===== config.mk =====
export PLATFORM = asap7
export DESIGN_NAME = pattern_event_counter
export DESIGN_NICKNAME = d
export VERILOG_FILES = /design/src/rtl/pattern_event_counter.sv
export SDC_FILE = /design/constraint.sdc
export NUM_CORES = 1
export LEC_CHECK = 0
export BUFFER_PORTS_ARGS = -buffer_cell BUFx4_ASAP7_75t_R
export CAP_MARGIN = 5
export CORE_MARGIN = 1.5
export CORE_UTILIZATION = 55
export CORNER = BC
export CTS_CLUSTER_DIAMETER = 15
export DETAILED_ROUTE_END_ITERATION = 10
export GPL_ROUTABILITY_DRIVEN = 0
export PLACE_DENSITY = 0.77
export SYNTH_ARGS = -nofsm -noshare
export SYNTH_HDL_FRONTEND = slang
export SYNTH_SLANG_ARGS = --single-unit

===== constraint.sdc =====
# times in ps, capacitances in fF
create_clock -name clock -period 240 [get_ports clock]
set_input_delay 36 -clock clock [delete_from_list [all_inputs] [get_ports clock]]
set_output_delay 36 -clock clock [all_outputs]
set_load 2 [all_outputs]

===== src/rtl/pattern_event_counter.sv =====
// -----------------------------------------------------------------------------
// pattern_event_counter
//
// Purpose:
//   Counts the hits reported by the upstream serial pattern detector over a
//   fixed window of WINDOW clock cycles. hit[0] means "111" was seen and
//   hit[1] means "001" was seen. At the end of each window both counts are
//   captured into a one-deep output buffer. That buffer is read through a
//   valid/ready handshake.
//
// Parameters:
//   WINDOW  window length in clock cycles (>= 2)
//   CNT_W   width of each running counter and each snapshot field
//
// Ports:
//   clock      in   1      single clock, all state updates on posedge
//   reset      in   1      synchronous, active-high reset
//   hit        in   2      detector hit vector, sampled every cycle
//   out_ready  in   1      consumer ready
//   out_valid  out  1      snapshot pending in the output buffer
//   cnt_111    out  CNT_W  bit0 hit count of the last completed window
//   cnt_001    out  CNT_W  bit1 hit count of the last completed window
//   overrun    out  1      sticky: a window ended while a snapshot was pending
//
// Handshake:
//   A transfer happens on a posedge where out_valid && out_ready. out_valid
//   may rise without out_ready. While out_valid is high and no transfer
//   occurs, the snapshot fields hold, except when an overrun overwrites them.
//
// Configuration:
//   PEC_OVERWRITE_EN  defined   : on overrun the pending snapshot is replaced
//                                 by the new window's counts (newest wins)
//                     undefined : on overrun the new counts are dropped and
//                                 the pending snapshot is kept (oldest wins)
//
// Debug:
//   The output FSM state is held in state_q, of type state_t (EMPTY/FULL).
//   out_valid is a direct decode of that state.
// -----------------------------------------------------------------------------
module pattern_event_counter #(
   parameter int WINDOW = 16,
   parameter int CNT_W  = 8
) (
   input  logic             clock,
   input  logic             reset,
   input  logic [1:0]       hit,
   input  logic             out_ready,
   output logic             out_valid,
   output logic [CNT_W-1:0] cnt_111,
   output logic [CNT_W-1:0] cnt_001,
   output logic             overrun
);

   localparam int TW = (WINDOW > 1) ? $clog2(WINDOW) : 1;
   localparam logic [TW-1:0]    TIMER_LAST = TW'(WINDOW - 1);
   localparam logic [CNT_W-1:0] CNT_MAX    = '1;

   typedef enum logic {
      EMPTY = 1'b0,
      FULL  = 1'b1
   } state_t;

   state_t           state_q, state_d;
   logic [TW-1:0]    timer_q, timer_d;
   logic [CNT_W-1:0] run_111_q, run_111_d;
   logic [CNT_W-1:0] run_001_q, run_001_d;
   logic [CNT_W-1:0] snap_111_q, snap_111_d;
   logic [CNT_W-1:0] snap_001_q, snap_001_d;
   logic             overrun_q, overrun_d;

   logic             win_end;
   logic             transfer;
   logic             load_snap;
   logic [CNT_W-1:0] sum_111;
   logic [CNT_W-1:0] sum_001;

   // ---------------------------------------------------------------------------
   // Window timer and running counters
   // ---------------------------------------------------------------------------
   assign win_end  = (timer_q == TIMER_LAST);
   assign transfer = (state_q == FULL) && out_ready;

   // The count including this cycle's hit, saturating at CNT_MAX. At the end
   // of a window this value is the snapshot, so a hit in the last cycle
   // belongs to the window that is ending.
   always_comb begin
      sum_111 = run_111_q;
      sum_001 = run_001_q;
      if (hit[0] && (run_111_q != CNT_MAX)) begin
         sum_111 = run_111_q + CNT_W'(1);
      end
      if (hit[1] && (run_001_q != CNT_MAX)) begin
         sum_001 = run_001_q + CNT_W'(1);
      end
   end

   always_comb begin
      timer_d   = timer_q + TW'(1);
      run_111_d = sum_111;
      run_001_d = sum_001;
      if (win_end) begin
         timer_d   = '0;
         run_111_d = '0;
         run_001_d = '0;
      end
   end

   // ---------------------------------------------------------------------------
   // Output buffer FSM: next state and snapshot control
   // ---------------------------------------------------------------------------
   always_comb begin
      state_d    = state_q;
      overrun_d  = overrun_q;
      load_snap  = 1'b0;
      snap_111_d = snap_111_q;
      snap_001_d = snap_001_q;

      case (state_q)
         EMPTY: begin
            if (win_end) begin
               state_d   = FULL;
               load_snap = 1'b1;
            end
         end
         FULL: begin
            if (win_end) begin
               state_d = FULL;
               if (transfer) begin
                  // The old snapshot leaves on this edge and the new one
                  // takes its place, so nothing is lost.
                  load_snap = 1'b1;
               end else begin
                  overrun_d = 1'b1;
`ifdef PEC_OVERWRITE_EN
                  load_snap = 1'b1;
`else
                  load_snap = 1'b0;
`endif
               end
            end else if (transfer) begin
               state_d = EMPTY;
            end
         end
         default: begin
            state_d = EMPTY;
         end
      endcase

      if (load_snap) begin
         snap_111_d = sum_111;
         snap_001_d = sum_001;
      end
   end

   // ---------------------------------------------------------------------------
   // State registers
   // ---------------------------------------------------------------------------
   always_ff @(posedge clock) begin
      if (reset) begin
         state_q    <= EMPTY;
         timer_q    <= '0;
         run_111_q  <= '0;
         run_001_q  <= '0;
         snap_111_q <= '0;
         snap_001_q <= '0;
         overrun_q  <= 1'b0;
      end else begin
         state_q    <= state_d;
         timer_q    <= timer_d;
         run_111_q  <= run_111_d;
         run_001_q  <= run_001_d;
         snap_111_q <= snap_111_d;
         snap_001_q <= snap_001_d;
         overrun_q  <= overrun_d;
      end
   end

   assign out_valid = (state_q == FULL);
   assign cnt_111   = snap_111_q;
   assign cnt_001   = snap_001_q;
   assign overrun   = overrun_q;

endmodule


==> flow_summary.json, run 1 <==
{
  "drc_errors": 0,
  "min_path_type": "in -> reg",
  "grt_usage": 0.0611,
  "synth_top_cell_area_share": 0.416,
  "synth_comb_area_leader": "simple AND/OR/NAND/NOR gates",
  "initial_utilization": 0.571,
  "cts-root-buf": "BUFx2",
  "hp-start": "reset",
  "cts_tree": "built",
  "cts_buffers": 5,
  "drt-initial-drc-count": 38,
  "coreArea_um2": 46.7,
  "port_buffers": 22,
  "report.final.slew_viol_count": 0,
  "timing_hold_violations_final": 0,
  "dr.pass1.iters": 2,
  "dr_total_vias": 1837,
  "dp_hpwl_um": 360,
  "tns_ps": 0,
  "fin_crit_sh": 0.799,
  "max_freq_mhz": 5220,
  "ys_ff_latch": 38,
  "critPathCaptureType": "register",
  "synth-compound-area-share": 0.194,
  "ys_types": 31,
  "fp.dieH_um": 9.96,
  "rrSetupSlack_ps": 48,
  "via_per_inst": 6.73,
  "cts_buffer_depth": 2,
  "yosys-top-cells-area": "DFFHQNx1, NOR2x1, INVx1, AND2x2, AND3x1",
  "finalClockSkew_ps": 3.48,
  "dp_cells": 266,
  "rsz0062_at_grt": "false",
  "synth_top_cell_by_area": "DFFHQNx1",
  "worst_slew_pin_slew_ps": 92.1,
  "clk_pin_slew_ps": 26,
  "core.rowCount": 25,
  "gr-total-overflow": 0,
  "cap_violations": 0,
  "worstReg2RegEnd": "cnt_001[0]$_SDFFE_PP0P_",
  "grt_pass1_vias": 1682,
  "p_leak_uw": 0.0177,
  "post-cts-setup-buffer-count": 0,
  "cp.arrival_ps": 222,
  "grt_start_max_net_pins": 19,
  "htree_num_levels": 2,
  "ir_drop_v": 0.00366,
  "fp.dieW_um": 9.96,
  "pin_count": 23,
  "syn_inst": 205,
  "nNetsFinal": 228,
  "cts.sinks": 38,
  "yosysSeqAreaShare": 0.416,
  "wire_per_inst_um": 1.75,
  "cp_max_fo": 11,
  "setup_viol": 0,
  "synth-simple-area-share": 0.285,
  "ctsHoldBuffers": 0,
  "rr_worst_depth": 4,
  "hold_depth": 2,
  "wirelength_um": 478,
  "antenna_cells": 0,
  "syn_area_um2": 26.7,
  "yosys_warnings": 1,
  "ctsResizeCount": 0,
  "p_total_uw": 435,
  "syn_to_final_growth_pct": 12.6,
  "period_minus_slack_ps": 192,
  "grt_pass1_wl_um": 786,
  "synth_area_per_cell_um2": 0.130,
  "criticalPathCategory": "reg -> reg",
  "cp-start-kind": "register",
  "layout.cells.non_filler": 273,
  "reg2reg_from": "timer_q[0]$_SDFF_PP0_",
  "final_antenna_net_count": 0,
  "synth-adder-area-share": 0,
  "worstPathRequired_ps": 270,
  "fillers": 239,
  "whs_endpoint": "overrun$_SDFFE_PP0P_",
  "insertion_delay_ps": 39,
  "layout-drive-gt1-share": 0.274,
  "die_area_um2": 99.2,
  "synthXorXnorAreaFrac": 0.00602,
  "status": "finished clean",
  "pwr_density_cell_mw_per_mm2": 14500,
  "syn_nets": 210,
  "max_slew_margin": 0.712
}
==> sequential cells by signal (all words and copies together) (netlist names) <==
register   flops
cnt_001        8
cnt_111        8
run_001_q      8
run_111_q      8
timer_q        4
out_valid      1
overrun        1
==> worst max-delay path: stages, from the launching register on <==
cell      delay [ps]
DFFHQNx1          52
OR4x2             44
NOR2x1            36
AND2x2            29
AO22x1            20
==> routing by layer <==
metal	routed length, um	up-vias	track usage
M1	-	737	-
M5	13	0	0.0169
M7	0	-	0
M4	37	18	0.0257
M2	186	986	0.133
M3	240	96	0.121
M6	0	0	0
==> cells by family after synthesis <==
| group | after synthesis |
|---|---|
| compound gates | 43 |
| xor+xnor | 1 |
| buf+inv | 44 |
| flops | 38 |
| simple gates | 79 |
==> Yosys cell counts <==
| cell | instances |
|---|---|
| AND2x2 | 13 |
| OR2x2 | 2 |
| AO32x1 | 5 |
| AO21x1 | 6 |
| AOI211x1 | 6 |
| AO221x2 | 1 |
| BUFx2 | 6 |
| AND5x2 | 1 |
| OR4x2 | 1 |
| BUFx3 | 2 |
| XOR2x2 | 1 |
| OAI21x1 | 5 |
| AND4x1 | 2 |
| BUFx12f | 1 |
| OA21x2 | 9 |
| DFFHQNx1 | 38 |
| OA211x2 | 2 |
| NAND2x1 | 6 |
| OR4x1 | 9 |
| NOR3x1 | 2 |
| AOI21x1 | 5 |
| OR5x1 | 2 |
| AO22x1 | 3 |
| INVx2 | 2 |
| OR3x1 | 8 |
| AND5x1 | 3 |
| BUFx6f | 2 |
| INVx1 | 31 |
| AO221x1 | 1 |
| NOR2x1 | 18 |
| AND3x1 | 12 |
==> area by class of cell <==
class,instances,area [um2],share of cell area
Clock buffer,7,0.831,0.0277
Inverter,33,1.47,0.0491
Multi-Input combinational cell,123,12.9,0.431
Sequential cell,38,11.1,0.369
Tap cell,50,1.46,0.0486
Timing Repair Buffer,22,2.25,0.0748
==> power breakdown <==
group | switching [uW] | internal, uW
combinational | 14.4 | 10.2
clock | 78.2 | 84.3
sequential | 6.23 | 241
total | 98.9 | 336
==> layout by cell type (no fill, tap or decap) <==
master / n
DFFHQNx1: 38
INVx1: 31
BUFx4: 22
NOR2x1: 18
AND2x2: 13
AND3x1: 12
OR4x1: 9
OA21x2: 9
OR3x1: 8
NAND2x1: 6
AOI211x1: 6
AO21x1: 6
OAI21x1: 5
AOI21x1: 5
AO32x1: 5
BUFx2: 5
AND5x1: 3
AO22x1: 3
INVx2: 2
NOR3x1: 2
OA211x2: 2
OR5x1: 2
AND4x1: 2
OR2x2: 2
BUFx12: 2
OR4x2: 1
AND5x2: 1
AO221x2: 1
AO221x1: 1
XOR2x2: 1
==> per-stage QoR <==
stage	hold WS, ps	util	area [um2]	setup slack [ps]
final	15.9	0.643	30.0	48.3
after CTS	14.8	0.643	30.0	47.3
after global routing	13.7	0.643	30.0	39.4
after global placement	36.3	0.626	29.2	49.7
after floorplan	35.3	-	26.7	63.4
after detailed placement	36.4	0.626	29.2	46.1
==> how the worst max path moves through the flow <==
stage,endpoint,from,slack (ps),cells after the start
after floorplan,cnt_111[5]$_SDFFE_PP0P_,timer_q[0]$_SDFF_PP0_,63,5
after global placement,cnt_111[5]$_SDFFE_PP0P_,timer_q[0]$_SDFF_PP0_,50,4
after detailed placement,cnt_111[5]$_SDFFE_PP0P_,timer_q[0]$_SDFF_PP0_,46,4
after CTS,cnt_111[5]$_SDFFE_PP0P_,timer_q[0]$_SDFF_PP0_,47,4
after global routing,cnt_001[0]$_SDFFE_PP0P_,timer_q[0]$_SDFF_PP0_,39,4
final,cnt_001[0]$_SDFFE_PP0P_,timer_q[0]$_SDFF_PP0_,48,4
Power figures use the tool's default switching activity.
==> run 2, diff against run 1 <==
==> constraint.sdc (replaced) <==
# times in ps, capacitances in fF
create_clock -name clock -period 180 [get_ports clock]
set_input_delay 27 -clock clock [delete_from_list [all_inputs] [get_ports clock]]
set_output_delay 27 -clock clock [all_outputs]
set_load 2 [all_outputs]
==> run 2 against run 1 <==
Sequential share of layout area fell by 0.89 points. Sequential power is 32% higher. Utilization grew 1.6 points. Combinational power grew 60%. Hold slack got worse by 7.6 ps. Critical endpoint is now cnt_111[1]$_SDFFE_PP0P_.
==> flow_summary.json, run 2 (synthesized netlist as in run 1, its figures left out) <==
{
  "status": "finished clean",
  "hold_depth": 3,
  "htree_num_levels": 2,
  "dr.pass1.iters": 3,
  "syn_to_final_growth_pct": 15.4,
  "dpl-instance-area_um2": 30.1,
  "die_area_um2": 99.2,
  "setup_ws_ps": 4.30,
  "tns_ps": 0,
  "cts_buffers": 5,
  "fp.dieW_um": 9.96,
  "final_antenna_net_count": 0,
  "grt_pass1_wl_um": 787,
  "cp_max_fo": 18,
  "wirelength_um": 488,
  "worst_slew_pin_slew_ps": 51.8,
  "pwr-share-clk": 0.315,
  "final_common_cell": "DFFHQNx1",
  "cts_buffer_depth": 2,
  "seqPwrFrac": 0.611,
  "initial_utilization": 0.571,
  "cts_tree": "built",
  "cap_violations": 0,
  "coreArea_um2": 46.7,
  "pwr_density_cell_mw_per_mm2": 17400,
  "clk_pin_slew_ps": 29,
  "path_cells": "OR4x2, OR2x4, AND2x2, AOI211x1",
  "period_minus_slack_ps": 176,
  "top_layer_used": "M5",
  "pin_count": 23,
  "pwr-share-comb": 0.073,
  "finalClockSkew_ps": 3.30,
  "gr-total-overflow": 0,
  "rr_worst_depth": 4,
  "cts-root-buf": "BUFx2",
  "setup_viol": 0,
  "dr_total_vias": 1885,
  "nNetsFinal": 238,
  "post-cts-setup-buffer-count": 0,
  "wl_m4_um": 42,
  "place_ws_ps": -6.25,
  "grt_pass1_vias": 1780,
  "wl_m3_um": 243,
  "m2_length_um": 190,
  "most-common-layout-cells": "DFFHQNx1, INVx1, BUFx4",
  "fin_area_um2": 30.8,
  "switchingPower_uw": 148,
  "max_freq_mhz": 5690,
  "fp.dieH_um": 9.96,
  "cp.arrival_ps": 204,
  "wire_per_inst_um": 1.72,
  "intPower_uw": 388,
  "fin_crit_sh": 0.976,
  "drc_errors": 0,
  "core.rowCount": 25,
  "timing_hold_violations_final": 0,
  "via_per_inst": 6.64,
  "ir_drop_v": 0.00406,
  "grt_usage": 0.0607,
  "dp_cells": 276,
  "antenna_cells": 0,
  "worstPathRequired_ps": 208,
  "rsz0062_at_grt": "false",
  "p_sw_frac": 0.276,
  "min_path_type": "in -> reg",
  "slowest_stage": "DFFHQNx1",
  "ctsHoldBuffers": 0,
  "p_leak_uw": 0.0187,
  "drt-initial-drc-count": 37,
  "max_slew_margin": 0.838,
  "cpPeakStageDelay_ps": 48,
  "layout-drive-gt1-share": 0.312,
  "insertion_delay_ps": 40,
  "cp-start-kind": "register",
  "dp_hpwl_um": 359,
  "criticalPathCategory": "reg -> reg",
  "grt_start_max_net_pins": 19,
  "layout.cells.non_filler": 284,
  "critPathCaptureType": "register",
  "port_buffers": 22,
  "report.final.slew_viol_count": 0,
  "cts.sinks": 38
}
[run 2: cell types whose count changed in the layout (fill, tap and decap cells not counted), sizes merged]
| cell | change |
|---|---|
| BUF | +8 |
| INV | +3 |
[run 2: power by group through the flow]
stage / combinational (uW) / clock [uW] / sequential, uW
2_1_floorplan: 29.4 / 0 / 341
3_3_place_gp: 38.5 / 0 / 340
3_5_place_dp: 39.3 / 0 / 341
6_report: 39.4 / 169 / 328
4_1_cts: 39.4 / 171 / 328
5_1_grt: 40.9 / 180 / 329
[run 2: worst max-delay path: cells and delay by family (launching register included)]
kind             cells  cell delay, ps
flip-flops           1              48
AO/OA/AOI/OAI        1              10
AND/OR/NAND/NOR      3             102
[run 2: path summary, 6_finish.rpt]
check / slack, ps / from / to
worst min register to register: 38 / overrun$_SDFFE_PP0P_ / overrun$_SDFFE_PP0P_
worst min-delay path: 8 / out_ready / overrun$_SDFFE_PP0P_
worst max-delay path: 4 / timer_q[2]$_SDFF_PP0_ / cnt_111[1]$_SDFFE_PP0P_
worst max register to register: 4 / timer_q[2]$_SDFF_PP0_ / cnt_111[1]$_SDFFE_PP0P_
[run 2: layout make-up]
type                       count  area (um2)
fill                         235        15.9
multi-input combinational    123        13.0
sequential                    38        11.1
timing repair buffer          32        3.12
inverter                      33        1.47
tap                           50        1.46
clock buffer                   5       0.365
clock inverter                 3       0.248
[run 2: per-stage QoR]
step	power, uW	util	hold WS, ps
after CTS	538	0.659	6.80
final	537	0.659	8.25
after global placement	379	0.644	36.3
after global routing	549	0.659	6.25
after floorplan	370	-	34.4
after detailed placement	380	0.644	36.9
[run 2: what timing repair did]
action / in CTS / in global routing
hold endpoints to repair: 0 / 0
endpoints found under the setup margin: 8 / 1
resized for setup: 1 / 1
[run 2: metal layers]
| layer | up-vias | GRT usage |
|---|---|---|
| M1 | 758 | - |
| M2 | 1026 | 0.129 |
| M3 | 84 | 0.121 |
| M4 | 17 | 0.0273 |
| M5 | 0 | 0.0173 |
| M6 | 0 | 0 |
| M7 | - | 0 |
